## src/rtl/phy_dly_seq.sv

```systemverilog
`default_nettype none
// +-----------------------------------------------------------------------------+
// | phy_dly_seq : per-byte-lane IDELAY/ODELAY load and apply sequencer          |
// | Rev 1.0                                                                     |
// +-----------------------------------------------------------------------------+
module phy_dly_seq #(
  parameter int NUM_DLY = 10
) (
  input  logic               clk_div,
  input  logic               rst_n,
  input  logic               cmd_valid,
  output logic               cmd_ready,
  input  logic [1:0]         cmd_op,
  input  logic               cmd_dir,
  input  logic [4:0]         cmd_addr,
  input  logic [7:0]         cmd_data,
  output logic [7:0]         dly_data,
  output logic [NUM_DLY-1:0] set_idelay,
  output logic [NUM_DLY-1:0] set_odelay,
  output logic [NUM_DLY-1:0] ld_idelay,
  output logic [NUM_DLY-1:0] ld_odelay,
  output logic [NUM_DLY-1:0] pend_i,
  output logic [NUM_DLY-1:0] pend_o,
  output logic               err
);

  localparam logic [1:0] c_OP_SET       = 2'b00;
  localparam logic [1:0] c_OP_SET_APPLY = 2'b01;
  localparam logic [1:0] c_OP_APPLY     = 2'b10;
  localparam logic [1:0] c_OP_CLEAR     = 2'b11;
  localparam logic [4:0] c_ADDR_BCAST   = 5'd31;

  typedef enum logic [1:0] {
    IDLE = 2'd0,
    SET  = 2'd1,
    GAP  = 2'd2,
    LD   = 2'd3
  } state_t;

  state_t               r_state, w_state_nxt;
  logic                 r_dir, w_dir_nxt;
  logic                 r_apply, w_apply_nxt;
  logic [7:0]           r_dly, w_dly_nxt;
  logic [NUM_DLY-1:0]   r_set_i, w_set_i_nxt;
  logic [NUM_DLY-1:0]   r_set_o, w_set_o_nxt;
  logic [NUM_DLY-1:0]   r_ld_i, w_ld_i_nxt;
  logic [NUM_DLY-1:0]   r_ld_o, w_ld_o_nxt;
  logic [NUM_DLY-1:0]   r_pend_i, w_pend_i_nxt;
  logic [NUM_DLY-1:0]   r_pend_o, w_pend_o_nxt;
  logic                 r_err, w_err_nxt;
  logic [NUM_DLY-1:0]   w_mask;
  logic                 w_addr_ok;

  // Target select decode; address 31 hits every lane target.
  always_comb begin
    w_mask = '0;
    for (int i = 0; i < NUM_DLY; i++) begin
      w_mask[i] = (cmd_addr == c_ADDR_BCAST) || (cmd_addr == 5'(i));
    end
    w_addr_ok = (cmd_addr == c_ADDR_BCAST) || (int'(cmd_addr) < NUM_DLY);
  end

  always_comb begin
    w_state_nxt  = r_state;
    w_dir_nxt    = r_dir;
    w_apply_nxt  = r_apply;
    w_dly_nxt    = r_dly;
    w_set_i_nxt  = '0;
    w_set_o_nxt  = '0;
    w_ld_i_nxt   = '0;
    w_ld_o_nxt   = '0;
    w_pend_i_nxt = r_pend_i;
    w_pend_o_nxt = r_pend_o;
    w_err_nxt    = 1'b0;
    case (r_state)
      IDLE: begin
        if (cmd_valid) begin
          case (cmd_op)
            c_OP_SET, c_OP_SET_APPLY: begin
              if (w_addr_ok) begin
                w_state_nxt = SET;
                w_dir_nxt   = cmd_dir;
                w_apply_nxt = (cmd_op == c_OP_SET_APPLY);
                w_dly_nxt   = cmd_data;
                if (cmd_dir) w_set_o_nxt = w_mask;
                else         w_set_i_nxt = w_mask;
              end else begin
                w_err_nxt = 1'b1;
              end
            end
            c_OP_APPLY: begin
              w_state_nxt = LD;
              w_dir_nxt   = cmd_dir;
              if (cmd_dir) w_ld_o_nxt = r_pend_o;
              else         w_ld_i_nxt = r_pend_i;
            end
            c_OP_CLEAR: begin
              if (cmd_dir) w_pend_o_nxt = '0;
              else         w_pend_i_nxt = '0;
            end
            default: ;
          endcase
        end
      end
      SET: begin
        // Only the active direction's strobe is nonzero, so OR-ing both is safe.
        w_pend_i_nxt = r_pend_i | r_set_i;
        w_pend_o_nxt = r_pend_o | r_set_o;
        w_state_nxt  = GAP;
      end
      GAP: begin
        if (r_apply) begin
          w_state_nxt = LD;
          if (r_dir) w_ld_o_nxt = r_pend_o;
          else       w_ld_i_nxt = r_pend_i;
        end else begin
          w_state_nxt = IDLE;
        end
      end
      LD: begin
        if (r_dir) w_pend_o_nxt = '0;
        else       w_pend_i_nxt = '0;
        w_state_nxt = IDLE;
      end
      default: w_state_nxt = IDLE;
    endcase
  end

  always_ff @(posedge clk_div or negedge rst_n) begin
    if (!rst_n) begin
      r_state  <= IDLE;
      r_dir    <= 1'b0;
      r_apply  <= 1'b0;
      r_dly    <= '0;
      r_set_i  <= '0;
      r_set_o  <= '0;
      r_ld_i   <= '0;
      r_ld_o   <= '0;
      r_pend_i <= '0;
      r_pend_o <= '0;
      r_err    <= 1'b0;
    end else begin
      r_state  <= w_state_nxt;
      r_dir    <= w_dir_nxt;
      r_apply  <= w_apply_nxt;
      r_dly    <= w_dly_nxt;
      r_set_i  <= w_set_i_nxt;
      r_set_o  <= w_set_o_nxt;
      r_ld_i   <= w_ld_i_nxt;
      r_ld_o   <= w_ld_o_nxt;
      r_pend_i <= w_pend_i_nxt;
      r_pend_o <= w_pend_o_nxt;
      r_err    <= w_err_nxt;
    end
  end

  assign cmd_ready  = (r_state == IDLE);
  assign dly_data   = r_dly;
  assign set_idelay = r_set_i;
  assign set_odelay = r_set_o;
  assign ld_idelay  = r_ld_i;
  assign ld_odelay  = r_ld_o;
  assign pend_i     = r_pend_i;
  assign pend_o     = r_pend_o;
  assign err        = r_err;

endmodule
`default_nettype wire

```

## config.mk

```make
export PLATFORM = asap7
export DESIGN_NAME = phy_dly_seq
export DESIGN_NICKNAME = d
export VERILOG_FILES = /design/src/rtl/phy_dly_seq.sv
export SDC_FILE = /design/constraint.sdc
export NUM_CORES = 1
export LEC_CHECK = 0
export BUFFER_PORTS_ARGS = -buffer_cell BUFx3_ASAP7_75t_R
export CAP_MARGIN = 20
export CORE_UTILIZATION = 39
export CORNER = BC
export DETAILED_ROUTE_END_ITERATION = 8
export GPL_ROUTABILITY_DRIVEN = 0
export PLACE_DENSITY_LB_ADDON = 0.05
export SLEW_MARGIN = 20
export SYNTH_ARGS = -nofsm -noshare
export SYNTH_HDL_FRONTEND = slang
export SYNTH_SLANG_ARGS = --single-unit
```

## constraint.sdc

```tcl
# times in ps, capacitances in fF
create_clock -name clk_div -period 160 [get_ports clk_div]
set_input_delay 24 -clock clk_div [delete_from_list [all_inputs] [get_ports clk_div]]
set_output_delay 24 -clock clk_div [all_outputs]
set_load 2 [all_outputs]
```

==> impl_metrics.json, run 1 <==
{
  "synth_top_area_share_pct": 57.4,
  "reg2reg_from": "r_state[1]$_DFFE_PN0P_",
  "setup_viol": 19,
  "whs_path_depth": 3,
  "antenna_cells": 0,
  "drv_slew": 0,
  "rows": 40,
  "yosysWarningCount": 1,
  "ff_latch_area_um2": 27.7,
  "track_usage_pct": 6.88,
  "hpwl_um": 705,
  "synth.area.top_cells": "DFFASRHQNx1 (57%), NOR2x1 (9.3%), INVx1 (7.7%)",
  "synth_top_area_cell": "DFFASRHQNx1",
  "async_flop_share_pct": 100,
  "fin_crit_sh_pct": 104,
  "ys_types": 29,
  "ioPinCount": 89,
  "total_power_w": 0.00167,
  "critPathLaunchType": "flop",
  "max_cap_violations": 0,
  "core_um2": 120,
  "clock-sinks": 73,
  "synth_seq_cells": 73,
  "cp-end-kind": "flop",
  "slowest_stage": "DFFASRHQNx1",
  "crit_fanout": 8,
  "path_class": "reg2reg",
  "avgSynthCellArea_um2": 0.145,
  "drc_errors": 0,
  "grt.m4_usage_pct": 2.19,
  "r2r_end": "pend_o[5]$_DFFE_PN0P_",
  "seq_area_frac_synth_pct": 57.4,
  "ys_dominant_reg_cell": "DFFASRHQNx1",
  "final_nets": 552,
  "holdCritPathClass": "in2reg",
  "fill_cells": 687,
  "cts_tree": "built",
  "vias_per_cell": 5.39,
  "area.growth.synth_to_final_pct": 39.7,
  "min_from": "cmd_dir",
  "failed_checks": "negative setup slack",
  "die_w_um": 13.1,
  "m2_usage_pct": 15.3,
  "fin_ws_ps": -6.73,
  "use_m3_pct": 12.9,
  "synthMostInstantiatedCell": "INVx1",
  "drive_above_1_share_pct": 36.1,
  "ant_nets": 0,
  "slew_headroom_pct": 73.7,
  "vdd_drop_max_uv": 11700,
  "grt_pass1_wl_um": 1540,
  "cts_buffer_depth": 2,
  "multi_input_area_um2": 16.5,
  "hold_path_end": "r_dir$_DFFE_PN0P_",
  "drt-pass1-iter-count": 3,
  "dieArea_um2": 172,
  "stdcell_area_um2": 67.3,
  "reg2reg_slack_ps": -7,
  "critPathArrivalTime_ps": 199,
  "setup_tns_ps": -68.3,
  "power_density_nw_per_um2": 24800,
  "required_ps": 193,
  "tightest_slew_ps": 84.2,
  "vias": 3334,
  "grt_pass1_vias": 3212,
  "clockRootBuffer": "BUFx4",
  "fin_worst_skew_ps": 2.52,
  "fin_crit_ps": 167,
  "start_util_pct": 40.3,
  "htreeDepth": 3,
  "synth_area_um2": 48.2,
  "worstRegToRegCells": 6,
  "detail_route.wl_per_cell_um": 1.52,
  "grt_start_max_net_pins": 27,
  "dpl-instance-area_um2": 63.1,
  "cpPeakStageDelay_ps": 48,
  "clk_latency_ps": 46,
  "cts_buffers": 9,
  "status": "complete, but fails checks",
  "fmax_mhz": 6000,
  "clk_pin_slew_ps": 17,
  "drt-initial-drc-count": 96,
  "drt-total-wl_um": 937,
  "synth_common_cells": "INVx1 (85), DFFASRHQNx1 (73), NOR2x1 (51)",
  "io_buffers": 88,
  "grt-busiest-layer": "M2",
  "die-height_um": 13.1,
  "rsz0062_at_grt": "true",
  "grt_overflow_total": 0,
  "synthCells": 333,
  "crit_chain": "BUFx6f, AND5x2, OAI22x1, BUFx3, OA21x2, NOR2x1",
  "p_leak_nw": 34.1,
  "hold_violations": 0
}
[metal layers]
layer | wire (um) | up-vias
M7 | 0 | -
M6 | 0 | 0
M5 | 52 | 0
M4 | 60 | 57
M3 | 454 | 164
M2 | 370 | 1777
M1 | - | 1336
[cells by family (layout without fill, tap and decap cells)]
group,Yosys count,in the layout,share of synthesized area [%]
AND/OR/NAND/NOR,103,104,19.8
other,1,73,0.0908
flip-flops,73,73,57.4
AO/OA/AOI/OAI,53,54,11.6
buffers and inverters,102,233,10.7
XOR/XNOR,1,1,0.333
[registers in the layout, summed over array words and instances (netlist names)]
register / count
r_state: 2
dly_data: 8
ld_idelay: 10
err: 1
set_odelay: 10
pend_o: 10
r_apply: 1
set_idelay: 10
pend_i: 10
ld_odelay: 10
r_dir: 1
[through the flow]
step / hold slack, ps / instances / worst slack [ps] / util, %
detailed placement: 29.9 / 581 / -11.3 / 52.8
finish: 7.12 / 618 / -6.73 / 56.3
global placement: 30.6 / 581 / -10.7 / 52.8
CTS: 5.47 / 616 / -6.54 / 56.1
floorplan: 7.10 / 405 / -11.0 / -
global route: 5.38 / 618 / -9.75 / 56.3
[worst max-delay path by stage]
stage	from	to	slack, ps	cells past startpoint
after floorplan	r_state[1]$_DFFE_PN0P_	set_idelay[7]$_DFF_PN0_	-11	6
after global placement	r_state[0]$_DFFE_PN0P_	dly_data[4]$_DFFE_PN0P_	-11	5
after detailed placement	r_state[0]$_DFFE_PN0P_	dly_data[4]$_DFFE_PN0P_	-11	5
after CTS	r_state[1]$_DFFE_PN0P_	pend_o[5]$_DFFE_PN0P_	-7	6
after global routing	r_state[1]$_DFFE_PN0P_	pend_o[7]$_DFFE_PN0P_	-10	6
final	r_state[1]$_DFFE_PN0P_	pend_o[5]$_DFFE_PN0P_	-7	6
[power breakdown]
| part | internal [W] | switching (W) | leakage (nW) |
|---|---|---|---|
| Clock | 0.000265 | 0.000246 | 1.52 |
| Combinational | 0.000291 | 0.000331 | 25.1 |
| Sequential | 0.000506 | 0.0000269 | 7.43 |
[cells in the final DEF, fill, tap and decap left out, drive strengths merged]
cell type / n
BUF: 145
AND3: 15
OAI22: 1
OA211: 2
AND2: 13
AND5: 4
NOR2: 51
AOI211: 1
OR3: 4
XNOR2: 1
OR4: 2
AO21: 17
AND4: 5
AOI22: 2
NAND3: 3
AOI21: 11
OR2: 2
NAND2: 5
DFFASRHQN: 73
OA21: 19
TIEHI: 73
OAI21: 1
INV: 88
[final cells by class]
type | instances | share of cell area, %
Clock buffer | 13 | 2.43
Clock inverter | 3 | 0.368
Inverter | 85 | 5.52
Multi-Input combinational cell | 159 | 24.6
Sequential cell | 73 | 41.1
Tap cell | 80 | 3.47
Tie cell | 73 | 4.74
Timing Repair Buffer | 132 | 17.8
[critical path, delay by kind of cell (launching register included)]
kind / cells / cell delay [ps]
buffers and inverters: 2 / 40
flip-flops: 1 / 48
AO/OA/AOI/OAI: 2 / 33
AND/OR/NAND/NOR: 2 / 30
[what timing repair did]
action                                 CTS  global route
cloned                                   3             2
setup buffers                            1             0
pin swaps                                2             3
setup endpoints to repair               53            42
endpoints found under the hold margin   34             0
hold buffers                            15             0
resized for setup                       11             3
(Power assumes the default switching activity.)
==> inputs of run 2 (changes only) <==
Settings changed: RECOVER_POWER set to 100, TNS_END_PERCENT set to 30.
==> run 2 against run 1 <==
  * The flow still finishes with violations (negative setup slack)
  * Power down 5.6%
  * Sequential cell count unchanged
  * Utilization down 1.9 points
  * Clock power down 12%
  * Maximum frequency up 0.33%
  * Non-clock buffer count down 4
  * Register-to-register slack about the same
  * Via count down 0.84%
  * Global-route usage about the same
  * Critical endpoint is now pend_i[3]$_DFFE_PN0P_
  * Largest cell class unchanged
==> impl_metrics.json, run 2 (synthesized netlist as in run 1, its figures left out) <==
{
  "die_w_um": 13.1,
  "clk_latency_ps": 45,
  "pwr-share-comb_pct": 37.5,
  "power.switching_w": 0.000582,
  "power_density_nw_per_um2": 24200,
  "hold_violations": 0,
  "cts_buffer_depth": 2,
  "cts_tree": "built",
  "ant_nets": 0,
  "vias_per_cell": 5.41,
  "tightest_slew_ps": 93.4,
  "fin_crit_ps": 166,
  "internal-power_w": 0.000990,
  "fin_ws_ps": -6.19,
  "drt-pass1-iter-count": 3,
  "io_buffers": 88,
  "fin_worst_skew_ps": 2.12,
  "crit_chain": "BUFx3, OR2x2, OA211x2, OA21x2, NOR2x1",
  "cpPeakStageDelay_ps": 48,
  "critPathLaunchType": "flop",
  "stdcell_area_um2": 65.0,
  "cts_buffers": 9,
  "clock-sinks": 73,
  "core_um2": 120,
  "p_clk_share_pct": 28.6,
  "critPathArrivalTime_ps": 198,
  "max_cap_violations": 0,
  "area.growth.synth_to_final_pct": 35.0,
  "dpl-instance-area_um2": 62.9,
  "placed_cells": 581,
  "crit_fanout": 7,
  "switching_share_pct": 37.0,
  "drive_above_1_share_pct": 34.8,
  "clockRootBuffer": "BUFx4",
  "antenna_cells": 0,
  "failed_checks": "negative setup slack",
  "multi_input_area_um2": 15.8,
  "htreeDepth": 3,
  "rsz0062_at_grt": "true",
  "fill_cells": 713,
  "grt_pass1_vias": 3261,
  "required_ps": 192,
  "ff_latch_area_um2": 27.7,
  "path_class": "reg2reg",
  "clk_pin_slew_ps": 16,
  "dieArea_um2": 172,
  "fmax_mhz": 6020,
  "hpwl_um": 723,
  "detail_route.wl_per_cell_um": 1.56,
  "utilization_pct": 54.4,
  "drt-initial-drc-count": 91,
  "slew_headroom_pct": 70.8,
  "grt_overflow_total": 0,
  "die-height_um": 13.1,
  "layout_common_cells": "INVx1 (85), DFFASRHQNx1 (73), TIEHIx1 (73), BUFx2 (67), BUFx3 (53)",
  "slowest_stage": "DFFASRHQNx1",
  "ioPinCount": 89,
  "drt-total-wl_um": 954,
  "crit_buf_inv": 1,
  "final_nets": 547,
  "status": "complete, but fails checks",
  "vdd_drop_max_uv": 12200,
  "cp_top_family": "compound AO/OA/AOI/OAI gates",
  "holdCritPathClass": "in2reg",
  "final_common_cell": "INVx1",
  "cp-end-kind": "flop",
  "p_seq_share_pct": 33.8,
  "p_leak_nw": 30.9,
  "grt_pass1_wl_um": 1570,
  "rows": 40,
  "fin_crit_sh_pct": 104,
  "track_usage_pct": 6.92,
  "fin_cells": 611,
  "start_util_pct": 40.3,
  "grt_start_max_net_pins": 31,
  "drc_errors": 0,
  "drv_slew": 0,
  "setup_viol": 31,
  "vias": 3306
}
[run 2: path summary, 6_finish.rpt]
path                                         from                      end  slack (ps)  cells after the start
max                        r_state[1]$_DFFE_PN0P_    pend_i[3]$_DFFE_PN0P_          -6                      5
min                                   cmd_data[4]  dly_data[4]$_DFFE_PN0P_           3                      3
max reg2reg                r_state[1]$_DFFE_PN0P_    pend_i[3]$_DFFE_PN0P_          -6                      5
min reg2reg                 pend_i[7]$_DFFE_PN0P_   ld_idelay[7]$_DFF_PN0_          38                      1
max in group asynchronous                   rst_n    pend_o[8]$_DFFE_PN0P_         117                      3
min in group asynchronous                   rst_n   ld_odelay[1]$_DFF_PN0_          13                      3
[run 2: timing repair]
item / in CTS / in global routing
gates cloned: 1 / 2
hold buffers: 11 / 1
resized for setup: 6 / 6
pin swaps: 2 / 3
hold endpoints to repair: 32 / 1
setup buffers: 1 / 0
setup endpoints to repair: 45 / 40
[run 2: power by group through the flow]
stage | Combinational, W | Sequential, W | Clock (W)
final | 0.000590 | 0.000532 | 0.000450
after global routing | 0.000620 | 0.000535 | 0.000479
after CTS | 0.000600 | 0.000533 | 0.000457
after detailed placement | 0.000571 | 0.000546 | 0
after global placement | 0.000564 | 0.000545 | 0
after floorplan | 0.000371 | 0.000548 | 0
[run 2: stage by stage]
stage | TNS, ps | hold WS (ps) | worst slack, ps | total power, W
2_1_floorplan | -203 | 7.10 | -11.0 | 0.000919
3_3_place_gp | -212 | 28.8 | -9.85 | 0.00111
3_5_place_dp | -308 | 28.7 | -11.9 | 0.00112
4_1_cts | -122 | 0.675 | -5.48 | 0.00159
5_1_grt | -300 | 0.868 | -10.8 | 0.00163
6_report | -76.6 | 2.72 | -6.19 | 0.00157
[run 2: area by class of cell]
class | instances | area share (%)
Tie cell | 73 | 4.91
Inverter | 85 | 5.72
Multi-Input combinational cell | 158 | 24.3
Tap cell | 80 | 3.59
Sequential cell | 73 | 42.5
Clock inverter | 2 | 0.247
Clock buffer | 12 | 2.15
Timing Repair Buffer | 128 | 16.5
[run 2: layer usage]
metal,routed length [um],track usage [%],up-vias,share of wire [%]
M4,63,2.24,51,6.6
M2,373,15.2,1778,39
M1,-,-,1323,-
M3,475,13.6,154,50
M7,0,0,-,0
M6,0,0,0,0
M5,42,3.08,0,4.4
[run 2: worst register-to-register path, stage delays in order, from the launching register on]
cell         delay [ps]
DFFASRHQNx1          48
BUFx3                23
OR2x2                18
OA211x2              31
OA21x2               23
NOR2x1               11
==> inputs of run 3 (changes only) <==
Settings changed: GPL_TIMING_DRIVEN set to 0.
==> run 3 against run 2 <==
  * The run still ends with negative setup slack unresolved
  * Maximum frequency down 6.1%
  * Register-to-register slack worse by 11 ps
  * Setup slack worse by 11 ps
  * Cell area up 0.22%
  * Sequential power up 0.9%
  * First-iteration DRC count down 3.3%
  * Largest cell class unchanged
  * Highest routed layer unchanged
==> impl_metrics.json, run 3 (synthesized netlist as in run 1, its figures left out) <==
{
  "track_usage_pct": 6.72,
  "antenna_cells": 0,
  "fill_cells": 718,
  "drt-pass1-iter-count": 3,
  "drt-total-wl_um": 922,
  "crit_chain": "BUFx6f, AND2x4, AND3x1, BUFx6f, AND3x4, AND5x2",
  "cts_buffer_depth": 2,
  "grt_overflow_total": 0,
  "fin_worst_skew_ps": 2.63,
  "crit_buf_inv": 2,
  "die_w_um": 13.1,
  "slew_headroom_pct": 49.9,
  "final_nets": 542,
  "max_cap_violations": 0,
  "io_buffers": 86,
  "drv_slew": 0,
  "rsz0062_at_grt": "true",
  "cp_top_family": "simple AND/OR/NAND/NOR gates",
  "power_density_nw_per_um2": 24800,
  "critPathArrivalTime_ps": 210,
  "final_common_cell": "INVx1",
  "clockRootBuffer": "BUFx4",
  "tightest_slew_ps": 160,
  "vdd_drop_max_uv": 10700,
  "dpl-instance-area_um2": 61.6,
  "fin_crit_sh_pct": 111,
  "clk_latency_ps": 46,
  "clk_pin_slew_ps": 18,
  "rows": 40,
  "core_um2": 120,
  "setup_viol": 71,
  "htreeDepth": 3,
  "required_ps": 193,
  "fin_ws_ps": -17.0,
  "hold_violations": 0,
  "die-height_um": 13.1,
  "setup_tns_ps": -508,
  "area.growth.synth_to_final_pct": 35.3,
  "vias_per_cell": 5.51,
  "total_power_w": 0.00162,
  "holdCritPathClass": "in2reg",
  "path_class": "reg2reg",
  "preCtsSetupSlack_ps": -18.0,
  "drive_above_1_share_pct": 34.8,
  "vias": 3353,
  "fin_crit_ps": 177,
  "drc_errors": 0,
  "dieArea_um2": 172,
  "layout_common_cells": "INVx1 (85), BUFx2 (83), DFFASRHQNx1 (73), TIEHIx1 (73), NOR2x1 (51)",
  "cts_buffers": 9,
  "cp_common_cell": "BUFx6f",
  "grt_pass1_wl_um": 1510,
  "p_leak_nw": 30.7,
  "placed_cells": 571,
  "drt-initial-drc-count": 88,
  "cpPeakStageDelay_ps": 47,
  "grt_start_max_net_pins": 74,
  "cts_tree": "built",
  "slowest_stage": "DFFASRHQNx1",
  "cp-end-kind": "flop",
  "clock-sinks": 73,
  "fmax_mhz": 5650,
  "ioPinCount": 89,
  "hpwl_um": 665,
  "start_util_pct": 40.3,
  "failed_checks": "negative setup slack",
  "ant_nets": 0,
  "fin_cells": 608,
  "crit_fanout": 7,
  "critPathLaunchType": "flop",
  "detail_route.wl_per_cell_um": 1.52,
  "grt_pass1_vias": 3087,
  "stdcell_area_um2": 65.2,
  "status": "complete, but fails checks"
}
[run 3: cell count changes in the layout (fill, tap and decap cells not counted), sizes merged]
| cell | delta |
|---|---|
| INV | +1 |
| BUF | -4 |
[run 3: metrics by stage]
stage          utilization (%)  hold slack, ps
2_1_floorplan                -            7.10
3_3_place_gp              51.5            39.3
3_5_place_dp              51.5            39.6
4_1_cts                   54.9          0.0314
5_1_grt                   54.5           0.530
6_report                  54.5            1.65
[run 3: worst register-to-register path, stage by stage, from the launching register on]
cell and delay [ps]:
DFFASRHQNx1 47, BUFx6f 17, AND2x4 15, AND3x1 19, BUFx6f 16, AND3x4 25, AND5x2 25
[run 3: cell type report]
cell class / instances / area, um2 / area share, %
Clock buffer: 13 / 1.63 / 2.51
Tie cell: 73 / 3.19 / 4.90
Tap cell: 80 / 2.33 / 3.58
Timing Repair Buffer: 109 / 8.54 / 13.1
Buffer: 14 / 1.63 / 2.51
Multi-Input combinational cell: 158 / 16.2 / 24.9
Clock inverter: 3 / 0.248 / 0.380
Inverter: 85 / 3.72 / 5.70
Sequential cell: 73 / 27.7 / 42.5
[run 3: path summary, 6_finish.rpt]
| path | end | startpoint | slack (ps) | depth (start not counted) |
|---|---|---|---|---|
| max in group asynchronous | pend_i[4]$_DFFE_PN0P_ | rst_n | 81 | 4 |
| min | r_dir$_DFFE_PN0P_ | cmd_dir | 2 | 2 |
| min reg2reg | ld_idelay[4]$_DFF_PN0_ | pend_i[4]$_DFFE_PN0P_ | 36 | 1 |
| max | set_odelay[7]$_DFF_PN0_ | r_state[1]$_DFFE_PN0P_ | -17 | 6 |
| max reg2reg | set_odelay[7]$_DFF_PN0_ | r_state[1]$_DFFE_PN0P_ | -17 | 6 |
| min in group asynchronous | pend_o[1]$_DFFE_PN0P_ | rst_n | 22 | 4 |
[run 3: layer usage]
metal / up-vias / track usage (%) / wire length [um] / part of all wire (%)
M4: 49 / 2.42 / 67 / 7.3
M2: 1828 / 15.8 / 377 / 41
M1: 1314 / - / - / -
M3: 162 / 12.4 / 439 / 48
M5: 0 / 2.75 / 38 / 4.1
M6: 0 / 0 / 0 / 0
M7: - / 0 / 0 / 0
[run 3: what timing repair did]
action,in CTS,in global routing
hold buffers,10,4
cloned,3,0
pin swaps,5,2
endpoints found under the setup margin,72,72
endpoints found under the hold margin,9,24
setup buffers,6,0
gates resized for setup,15,1
[run 3: power breakdown]
group | switching (W) | internal [W] | total, W
clock | 0.000247 | 0.000265 | 0.000513
sequential | 0.0000302 | 0.000506 | 0.000537
combinational | 0.000317 | 0.000254 | 0.000571
total | 0.000594 | 0.00103 | 0.00162
